$ cat config.mk
export PLATFORM = ihp-sg13g2
export DESIGN_NAME = seq_cpu
export DESIGN_NICKNAME = d
export VERILOG_FILES = /design/src/rtl/seq_cpu_pkg.sv /design/src/rtl/seq_cpu.sv
export SDC_FILE = /design/constraint.sdc
export NUM_CORES = 1
export LEC_CHECK = 0
export ABC_CLOCK_PERIOD_IN_PS = 2350
export BUFFER_PORTS_ARGS = -buffer_cell sg13g2_buf_2
export CORE_MARGIN = 20
export CORE_UTILIZATION = 45
export DETAILED_ROUTE_END_ITERATION = 7
export PLACE_DENSITY = 0.65
export SYNTH_ARGS = -nofsm -noshare
export SYNTH_HDL_FRONTEND = slang
export SYNTH_SLANG_ARGS = --single-unit
export TNS_END_PERCENT = 10
$ cat constraint.sdc
create_clock -name clk -period 2.35 [get_ports clk]
set_input_delay 0.235 -clock clk [delete_from_list [all_inputs] [get_ports clk]]
set_output_delay 0.235 -clock clk [all_outputs]
set_load 0.05 [all_outputs]
$ cat src/rtl/seq_cpu_pkg.sv
// Shared word width, opcode encodings and ALU helper for the byte-coded sequential CPU.
package seq_cpu_pkg;

    localparam int BITNESS = 16;
    typedef logic [BITNESS-1:0] word_t;

    // High-nibble opcode groups
    localparam logic [3:0] OPH_LDL  = 4'h0;
    localparam logic [3:0] OPH_LDH  = 4'h1;
    localparam logic [3:0] OPH_SETP = 4'h2;
    localparam logic [3:0] OPH_CLRP = 4'h3;
    localparam logic [3:0] OPH_OUT  = 4'h4;
    localparam logic [3:0] OPH_SKP  = 4'h6;
    localparam logic [3:0] OPH_ALU  = 4'h7;
    localparam logic [3:0] OPH_JMP  = 4'h8;
    localparam logic [3:0] OPH_HALT = 4'hF;

    // Full-byte opcodes
    localparam logic [7:0] OP_OUT   = 8'h40;
    localparam logic [7:0] OP_MOV   = 8'h70;
    localparam logic [7:0] OP_JMP   = 8'h80;
    localparam logic [7:0] OP_JZ    = 8'h81;
    localparam logic [7:0] OP_JNZ   = 8'h82;
    localparam logic [7:0] OP_HALT  = 8'hFF;

    // pin_out bit roles
    localparam int PIN_STB  = 0;
    localparam int PIN_HALT = 1;

    function automatic logic [7:0] alu_op(input logic [2:0] f,
                                          input logic [7:0] a,
                                          input logic [7:0] b);
        case (f)
            3'd1:    alu_op = a + b;
            3'd2:    alu_op = a - b;
            3'd3:    alu_op = a & b;
            3'd4:    alu_op = a | b;
            3'd5:    alu_op = a ^ b;
            3'd6:    alu_op = a + 8'd1;
            3'd7:    alu_op = a - 8'd1;
            default: alu_op = a;
        endcase
    endfunction

endpackage

$ cat src/rtl/seq_cpu.sv
// Single-cycle CPU: executes the byte at pc each clock; registered pin_out carries strobe, halt, char and GPIO.
module seq_cpu #(
    parameter int BITNESS = seq_cpu_pkg::BITNESS
) (
    input  logic               clk,
    input  logic               rst,
    output logic [BITNESS-1:0] m_addr,
    input  logic [7:0]         m_read,
    input  logic               pin_in  [BITNESS],
    output logic               pin_out [BITNESS],
    output logic [BITNESS-1:0] pc
);
    import seq_cpu_pkg::*;

    logic [BITNESS-1:0] pc_q, pc_d;
    logic [BITNESS-1:0] pout_q, pout_d;
    logic [BITNESS-1:0] pin_vec;
    logic [7:0]         a_q, a_d, b_q, b_d;
    logic               z_q, z_d;
    logic [3:0]         n;
    logic               n_ok, pin_bit;

    always_comb begin
        for (int i = 0; i < BITNESS; i++) begin
            pin_vec[i] = pin_in[i];
            pin_out[i] = pout_q[i];
        end
    end

    assign m_addr  = pc_q;
    assign pc      = pc_q;
    assign n       = m_read[3:0];
    // Pin numbers 0..15 are encodable, but only those below BITNESS exist.
    assign n_ok    = ({28'd0, n} < 32'(BITNESS));
    assign pin_bit = n_ok ? pin_vec[n] : 1'b0;

    always_comb begin
        pc_d   = pc_q;
        a_d    = a_q;
        b_d    = b_q;
        z_d    = z_q;
        pout_d = pout_q;
        // The strobe is a one-cycle pulse, also forced low while halted.
        pout_d[PIN_STB] = 1'b0;
        if (!pout_q[PIN_HALT]) begin
            pc_d = pc_q + BITNESS'(1);
            case (m_read[7:4])
                OPH_LDL:  a_d[3:0] = n;
                OPH_LDH:  a_d[7:4] = n;
                OPH_SETP: if (n_ok) pout_d[n] = 1'b1;
                OPH_CLRP: if (n_ok) pout_d[n] = 1'b0;
                OPH_OUT: begin
                    if (m_read == OP_OUT) begin
                        pout_d[9:2]     = a_q;
                        pout_d[PIN_STB] = 1'b1;
                    end
                end
                OPH_SKP:  if (!pin_bit) pc_d = pc_q + BITNESS'(2);
                OPH_ALU: begin
                    if (m_read == OP_MOV) begin
                        b_d = a_q;
                    end else if (!n[3]) begin
                        a_d = alu_op(n[2:0], a_q, b_q);
                        z_d = (a_d == 8'd0);
                    end
                end
                OPH_JMP: begin
                    if ((m_read == OP_JMP) || (m_read == OP_JZ && z_q) ||
                        (m_read == OP_JNZ && !z_q))
                        pc_d = BITNESS'(a_q);
                end
                OPH_HALT: if (m_read == OP_HALT) pout_d[PIN_HALT] = 1'b1;
                default: ;
            endcase
        end
    end

    always_ff @(posedge clk or posedge rst) begin
        if (rst) begin
            pc_q   <= '0;
            a_q    <= '0;
            b_q    <= '0;
            z_q    <= 1'b0;
            pout_q <= '0;
        end else begin
            pc_q   <= pc_d;
            a_q    <= a_d;
            b_q    <= b_d;
            z_q    <= z_d;
            pout_q <= pout_d;
        end
    end
endmodule

==> summary.txt, run 1 <==
Run status
  • Outcome: finished, final reports clean

Final layout
  • Area growth, synth to finish: 6.37%
  • Non-filler instance count after layout: 642
  • # diodes: 0
  • Layout cell share with drive strength beyond 1: 16.0%
  • Nets: 663

GRT
  • Antenna violations before repair: 0
  • Gr usage total: 8.10%
  • Layer with the highest usage: Metal2
  • Grt Metal3 use: 12.9%
  • Largest net degree at the start of global routing: 9
  • Vias in the first global route: 4130
  • GR Util Metal4: 0.316%
  • First-pass GRT wire length: 27200 um
  • Total gr overflow: 0
  • Global-route Metal2 utilization: 20.1%

Yosys
  • Post-Syn Instances: 574
  • Syn avg cell area: 13.4 sq um
  • Synth Cell Area: 0.00766 sq mm
  • Simple-gate portion of the synthesized area: 26.9%
  • Xor and xnor area share after synthesis: 3.98%
  • FF+latch count, synth: 49
  • Largest family of logic cells by synthesized area: simple AND/OR/NAND/NOR gates
  • Sequential share of the synthesized area: 31.3%
  • Yosys cell types: 40
  • Synthesis warning total: 1
  • Post-synthesis compound-gate area fraction: 20.3%
  • Post-synth top flop: dfrbpq_1
  • Syn Nets: 600
  • Post-synthesis mux area share: 7.27%

Critical path
  • CP max stage cell: or4_2
  • Maximum fanout along the worst path: 7
  • Crit start category: flip-flop
  • Critical path class: reg2reg
  • Most used cell, CP: o21ai_1
  • CP Capture Type: flip-flop
  • CP peak stage delay: 0.31 ns
  • Reg2Reg Setup Slack: 0.32 ns
  • WP data arrival: 2.14 ns
  • Top delay family on crit path: simple AND/OR/NAND/NOR gates
  • Worst path bufs/invs: 0
  • CP Cell Sequence: or4_2 -> nor3_2 -> xnor2_1 -> o21ai_1 -> xnor2_1 -> mux2_1 -> o21ai_1 -> nor4_2 -> nand4_1 -> o21ai_1
  • Required @ worst endpoint: 2.46 ns

Routing
  • Initial DRC Count: 255
  • Via count: 4253
  • Routed WL: 17100 um
  • Metal4 WL: 893 um
  • TritonRoute pass-1 iters: 4
  • DRC: 0
  • Wire length on Metal2: 8550 um
  • Antenna viol nets, final: 0
  • WL/cell: 26.7 um
  • Post-DR vias/cell: 6.62
  • Metal3 Wirelength: 7660 um

Floorplanning
  • Initial Util: 47.2%
  • Num ports: 74
  • # Taps: 0
  • Core area: 0.0162 sq mm
  • Die area: 0.0291 sq mm
  • Die Ht: 171 um
  • DIE WIDTH: 171 um
  • Num rows: 33

Timing
  • Max Clock Skew: 0.0166 ns
  • Final period util: 86.5%
  • Hold Violations, Final: 0
  • Least-Margin Pin Slew: 0.380 ns
  • Max Freq: 492 MHz
  • Max-fanout violation count: 0
  • RSZ-0062 raised after global routing: false
  • Setup TNS: 0 ns
  • Rel. slew slack: 84.8%
  • Max Slew Vio Count: 0
  • Setup violations, final: 0
  • Minimum clock period: 2.03 ns

Placement
  • Placed cell count: 626
  • GPL Wtd Cong: 0.531
  • Placed wire-length estimate: 13600 um
  • Port-buffer cells: 73

Power
  • Power Dens Cells: 379 mW/mm^2
  • Peak VDD IR: 5.72 mV
  • Lkg Pwr: 531 nW

Clock tree
  • Clock Latency Late Sink: 0.25 ns
  • Cts hold-fix bufs: 0
  • CTS Buffer Depth: 2
  • Clock transition at path regs: 0.07 ns
  • CTS Buf Count: 9
  • CTS tree: done
  • Post-CTS sizing: 0
  • Clock sinks: 49
  • H-tree depth: 3
  • Root Buffer: buf_4
  • Post-CTS setup buffers: 0

Min path
  • HP Class: in2reg

Run
  • Total of max-cap violations: 0
## per-stage QoR
| step | instance area (sq um) | util [%] | power (mW) | setup slack [ns] | hold slack [ns] |
|---|---|---|---|---|---|
| 4_1_cts | 8150 | 50.2 | 3.11 | 0.360 | 0.234 |
| 3_3_place_gp | 7980 | 49.2 | 2.72 | 0.373 | 0.274 |
| 5_1_grt | 8150 | 50.2 | 3.27 | 0.155 | 0.253 |
| 3_5_place_dp | 7980 | 49.2 | 2.74 | 0.236 | 0.276 |
| 2_1_floorplan | 7660 | - | 2.45 | 0.631 | 0.270 |
| 6_report | 8150 | 50.2 | 3.09 | 0.318 | 0.251 |
## layer usage
layer,vias to the layer above,part of all wire (%)
Metal1,2146,-
Metal5,-,0.058
Metal4,4,5.2
Metal3,158,45
Metal2,1945,50
## report_power, final
group          switching, mW  internal (mW)
combinational          0.807          0.436
clock                  0.218          0.151
sequential             0.138           1.34
total                   1.16           1.93
## cell usage after synthesis, types with 6 or more instances
master / count / area (sq um)
nor2_1: 62 / 450
o21ai_1: 93 / 844
nor2b_1: 11 / 99.8
a22oi_1: 6 / 65.1
mux2_1: 18 / 327
buf_4: 8 / 116
nand4_1: 6 / 65.3
nand3_1: 13 / 118
or2_1: 9 / 81.6
nand2b_1: 10 / 90.7
buf_1: 50 / 363
and2_1: 14 / 127
buf_8: 8 / 189
a221oi_1: 13 / 189
dfrbpq_1: 49 / 2400
xnor2_1: 17 / 247
a21oi_1: 43 / 390
nor3_1: 19 / 172
nand2_1: 56 / 406
nor4_1: 6 / 65.3
inv_1: 14 / 76.2
## placed cells by master (no fill, tap or decap), types with 6 or more instances in the layout
| master | Yosys | routed |
|---|---|---|
| and2_1 | 14 | 14 |
| o21ai_1 | 93 | 93 |
| buf_2 | 5 | 77 |
| dfrbpq_1 | 49 | 49 |
| inv_1 | 14 | 21 |
| nor3_1 | 19 | 19 |
| nor2_1 | 62 | 62 |
| nand2b_1 | 10 | 10 |
| nand3_1 | 13 | 13 |
| nor2b_1 | 11 | 11 |
| buf_1 | 50 | 46 |
| nand2_1 | 56 | 56 |
| nand4_1 | 6 | 6 |
| or2_1 | 9 | 9 |
| a221oi_1 | 13 | 13 |
| buf_4 | 8 | 9 |
| nor4_1 | 6 | 6 |
| xnor2_1 | 17 | 17 |
| a21oi_1 | 43 | 43 |
| a22oi_1 | 6 | 6 |
| mux2_1 | 18 | 18 |
## final cells by class
cell class                 count  area, sq um
fill                        1020         8070
multi-input combinational    440         4470
sequential                    49         2400
timing repair buffer         123         1030
clock buffer                   9          131
inverter                      14         76.2
clock inverter                 7         38.1
## flip-flops by register name, summed over array words and instances, names as in the netlist
register	count
a_q	8
z_q	1
pout_q	16
b_q	8
m_addr	16
## cells by family (layout without fill, tap and decap cells)
| logic type | count (synthesis) | after routing |
|---|---|---|
| mux | 25 | 25 |
| compound gates | 160 | 160 |
| flops | 49 | 49 |
| simple gates | 234 | 234 |
| buf+inv | 85 | 153 |
| xor+xnor | 21 | 21 |
## path summary, 6_finish.rpt
| check | start | to | depth (start not counted) |
|---|---|---|---|
| worst min register to register | pout_q[11] | pout_q[11] | 2 |
| worst min-delay path | m_read[6] | pout_q[0] | 3 |
| worst max register to register | b_q[2] | z_q | 10 |
| min in group asynchronous | rst | pout_q[6] | 2 |
| max in group asynchronous | rst | m_addr[7] | 4 |
| worst max-delay path | b_q[2] | z_q | 10 |
## worst reg2reg max path, stage by stage, from the launching register on
cell      delay (ns)
dfrbpq_1        0.25
or4_2           0.31
nor3_2          0.12
xnor2_1         0.09
o21ai_1         0.19
xnor2_1         0.27
mux2_1          0.17
o21ai_1         0.07
nor4_2          0.16
nand4_1         0.17
o21ai_1         0.11
(Power assumes the default switching activity.)
==> inputs of run 2 (changes only) <==
--- a/config.mk
+++ b/config.mk
@@ -6,11 +6,11 @@
 export NUM_CORES = 1
 export LEC_CHECK = 0
 export ABC_CLOCK_PERIOD_IN_PS = 2350
-export BUFFER_PORTS_ARGS = -buffer_cell sg13g2_buf_2
 export CORE_MARGIN = 20
 export CORE_UTILIZATION = 45
 export DETAILED_ROUTE_END_ITERATION = 7
-export PLACE_DENSITY = 0.65
+export DONT_BUFFER_PORTS = 1
+export PLACE_DENSITY = 0.59
 export SYNTH_ARGS = -nofsm -noshare
 export SYNTH_HDL_FRONTEND = slang
 export SYNTH_SLANG_ARGS = --single-unit
==> summary.txt, run 2 (synthesis results as in run 1) <==
Power
  • Net Sw Frac: 37.7% (+0.096 points)
  • Reg power frac: 52.2% (+4.3 points)
  • Pint: 1.84 mW (-4.6%)
  • Comb pwr share: 35.6% (-4.6 points)
  • Power Dens Cells: 397 mW/mm^2 (+4.7%)
  • Lkg Pwr: 567 nW (+6.8%)
  • Net switching power: 1.11 mW (-4.2%)
  • Clock power share: 12.2% (+0.3 points)
  • Peak VDD IR: 3.69 mV (-36%)

Routing
  • TritonRoute pass-1 iters: 4 (unchanged)
  • Routed WL: 16600 um (-3.3%)
  • WL/cell: 29.4 um (+10%)
  • Via count: 3949 (-7.1%)
  • Post-DR vias/cell: 7.01 (+5.9%)
  • Antenna viol nets, final: 0 (unchanged)
  • DRC: 0 (unchanged)
  • Initial DRC Count: 250 (-2.0%)

Placement
  • Placed cell count: 547 (-13%)
  • Port-buffer cells: 0 (-100%)
  • Placed wire-length estimate: 12800 um (-6.0%)
  • GPL Wtd Cong: 0.548 (+3.2%)

Min path
  • HP Start: m_read[6]
  • HP Class: in2reg
  • Hold endpoint: pout_q[0]
  • Worst Hold Depth: 2 (-1)

Timing
  • Minimum clock period: 2.04 ns (+0.0111 ns)
  • Max Clock Skew: 0.00629 ns (-0.0103 ns)
  • Max-fanout violation count: 0 (unchanged)
  • Max Slew Vio Count: 0 (unchanged)
  • Setup violations, final: 0 (unchanged)
  • Least-Margin Pin Slew: 0.534 ns (+0.154 ns)
  • Hold Violations, Final: 0 (unchanged)
  • Final hold slack: 0.140 ns (-0.111 ns)
  • Rel. slew slack: 78.7% (-6.1 points)
  • Max Freq: 489 MHz (-0.54%)
  • Final period util: 86.9% (+0.47 points)
  • Setup TNS: 0 ns (unchanged)
  • RSZ-0062 raised after global routing: false

GRT
  • Vias in the first global route: 3877 (-6.1%)
  • Total gr overflow: 0 (unchanged)
  • Gr usage total: 7.76% (-0.34 points)
  • First-pass GRT wire length: 25700 um (-5.6%)
  • Antenna violations before repair: 0 (unchanged)
  • Largest net degree at the start of global routing: 33 (+24)

Clock tree
  • Clock sinks: 49 (unchanged)
  • Post-CTS setup buffers: 0 (unchanged)
  • CTS Buf Count: 9 (unchanged)
  • Clock transition at path regs: 0.06 ns (about the same)
  • Clock Latency Late Sink: 0.24 ns (about the same)
  • H-tree depth: 3 (unchanged)
  • CTS Buffer Depth: 2 (unchanged)
  • Cts hold-fix bufs: 0 (unchanged)
  • Post-CTS sizing: 0 (unchanged)
  • Root Buffer: buf_4
  • CTS tree: done

Floorplanning
  • # Taps: 0 (unchanged)
  • Die area: 0.0291 sq mm (unchanged)
  • Die Ht: 171 um (unchanged)
  • DIE WIDTH: 171 um (unchanged)
  • Initial Util: 47.2% (unchanged)
  • Num rows: 33 (unchanged)
  • Core area: 0.0162 sq mm (unchanged)
  • Num ports: 74 (unchanged)

Final layout
  • Fill cell count: 1029 (+0.88%)
  • Layout cell share with drive strength beyond 1: 4.62% (-11 points)
  • Area growth, synth to finish: -2.94%
  • Multi-input gate area: 0.00447 sq mm (unchanged)
  • # diodes: 0 (unchanged)
  • Commonest cells after routing, fill and taps aside: o21ai_1, nor2_1, nand2_1, dfrbpq_1, buf_1
  • Reg area: 0.00240 sq mm (unchanged)
  • Nets: 584 (-12%)
  • Non-filler instance count after layout: 563 (-12%)
  • Commonest non-fill, non-tap cell in the layout: o21ai_1

Critical path
  • Critical path class: reg2reg
  • Crit start category: flip-flop
  • R2r endpoint: z_q
  • Reg2Reg Setup Slack: 0.31 ns (about the same)
  • Required @ worst endpoint: 2.46 ns (about the same)
  • R2R depth: 10 (unchanged)
  • Maximum fanout along the worst path: 7 (unchanged)
  • CP Capture Type: flip-flop
  • WP data arrival: 2.15 ns (about the same)
  • Critical R2R Launch: b_q[2]

Run
  • Total of max-cap violations: 0 (unchanged)

Run status
  • Outcome: finished, final reports clean
[run 2: changes by cell type in the layout (fill, tap and decap cells not counted), sizes merged]
cell	delta
buf	-79
[run 2: power groups by stage]
| stage | clock network, mW | registers (mW) | logic [mW] |
|---|---|---|---|
| global route | 0.411 | 1.56 | 1.15 |
| floorplan | 0 | 1.63 | 0.817 |
| detailed placement | 0 | 1.56 | 1.04 |
| CTS | 0.373 | 1.55 | 1.05 |
| global placement | 0 | 1.56 | 1.03 |
| finish | 0.362 | 1.54 | 1.05 |
[run 2: worst max-delay path, cell delays in order (launching register included)]
cell,delay (ns)
dfrbpq_1,0.23
or3_1,0.19
nor2b_1,0.08
a221oi_1,0.39
nor3_1,0.14
nor3_2,0.11
and3_1,0.21
xnor2_1,0.10
a221oi_1,0.18
nand4_1,0.17
o21ai_1,0.11
[run 2: how the worst max path moves through the flow]
stage / end / start / cells after the start
final: z_q / b_q[2] / 10
after global placement: z_q / m_read[2] / 10
after global routing: z_q / b_q[2] / 10
after CTS: z_q / b_q[2] / 10
after detailed placement: z_q / b_q[2] / 10
after floorplan: z_q / b_q[2] / 11
[run 2: per-stage QoR]
| step | area, sq um | setup WS, ns | util (%) | power [mW] |
|---|---|---|---|---|
| after global placement | 7270 | 0.455 | 44.8 | 2.59 |
| after CTS | 7440 | 0.340 | 45.8 | 2.97 |
| after global routing | 7440 | 0.125 | 45.8 | 3.12 |
| after floorplan | 7660 | 0.631 | - | 2.45 |
| after detailed placement | 7270 | 0.358 | 44.8 | 2.61 |
| final | 7440 | 0.307 | 45.8 | 2.96 |
[run 2: layout make-up]
class	instances	area share (%)
Multi-Input combinational cell	440	60.1
Sequential cell	49	32.3
Timing Repair Buffer	44	4.29
Clock buffer	9	1.76
Inverter	14	1.02
Clock inverter	7	0.512
[run 2: per-layer routing]
layer   track usage, %  routed length [um]
Metal2            19.1                8120
Metal3            12.5                7650
Metal5               0                   2
Metal4           0.205                 784
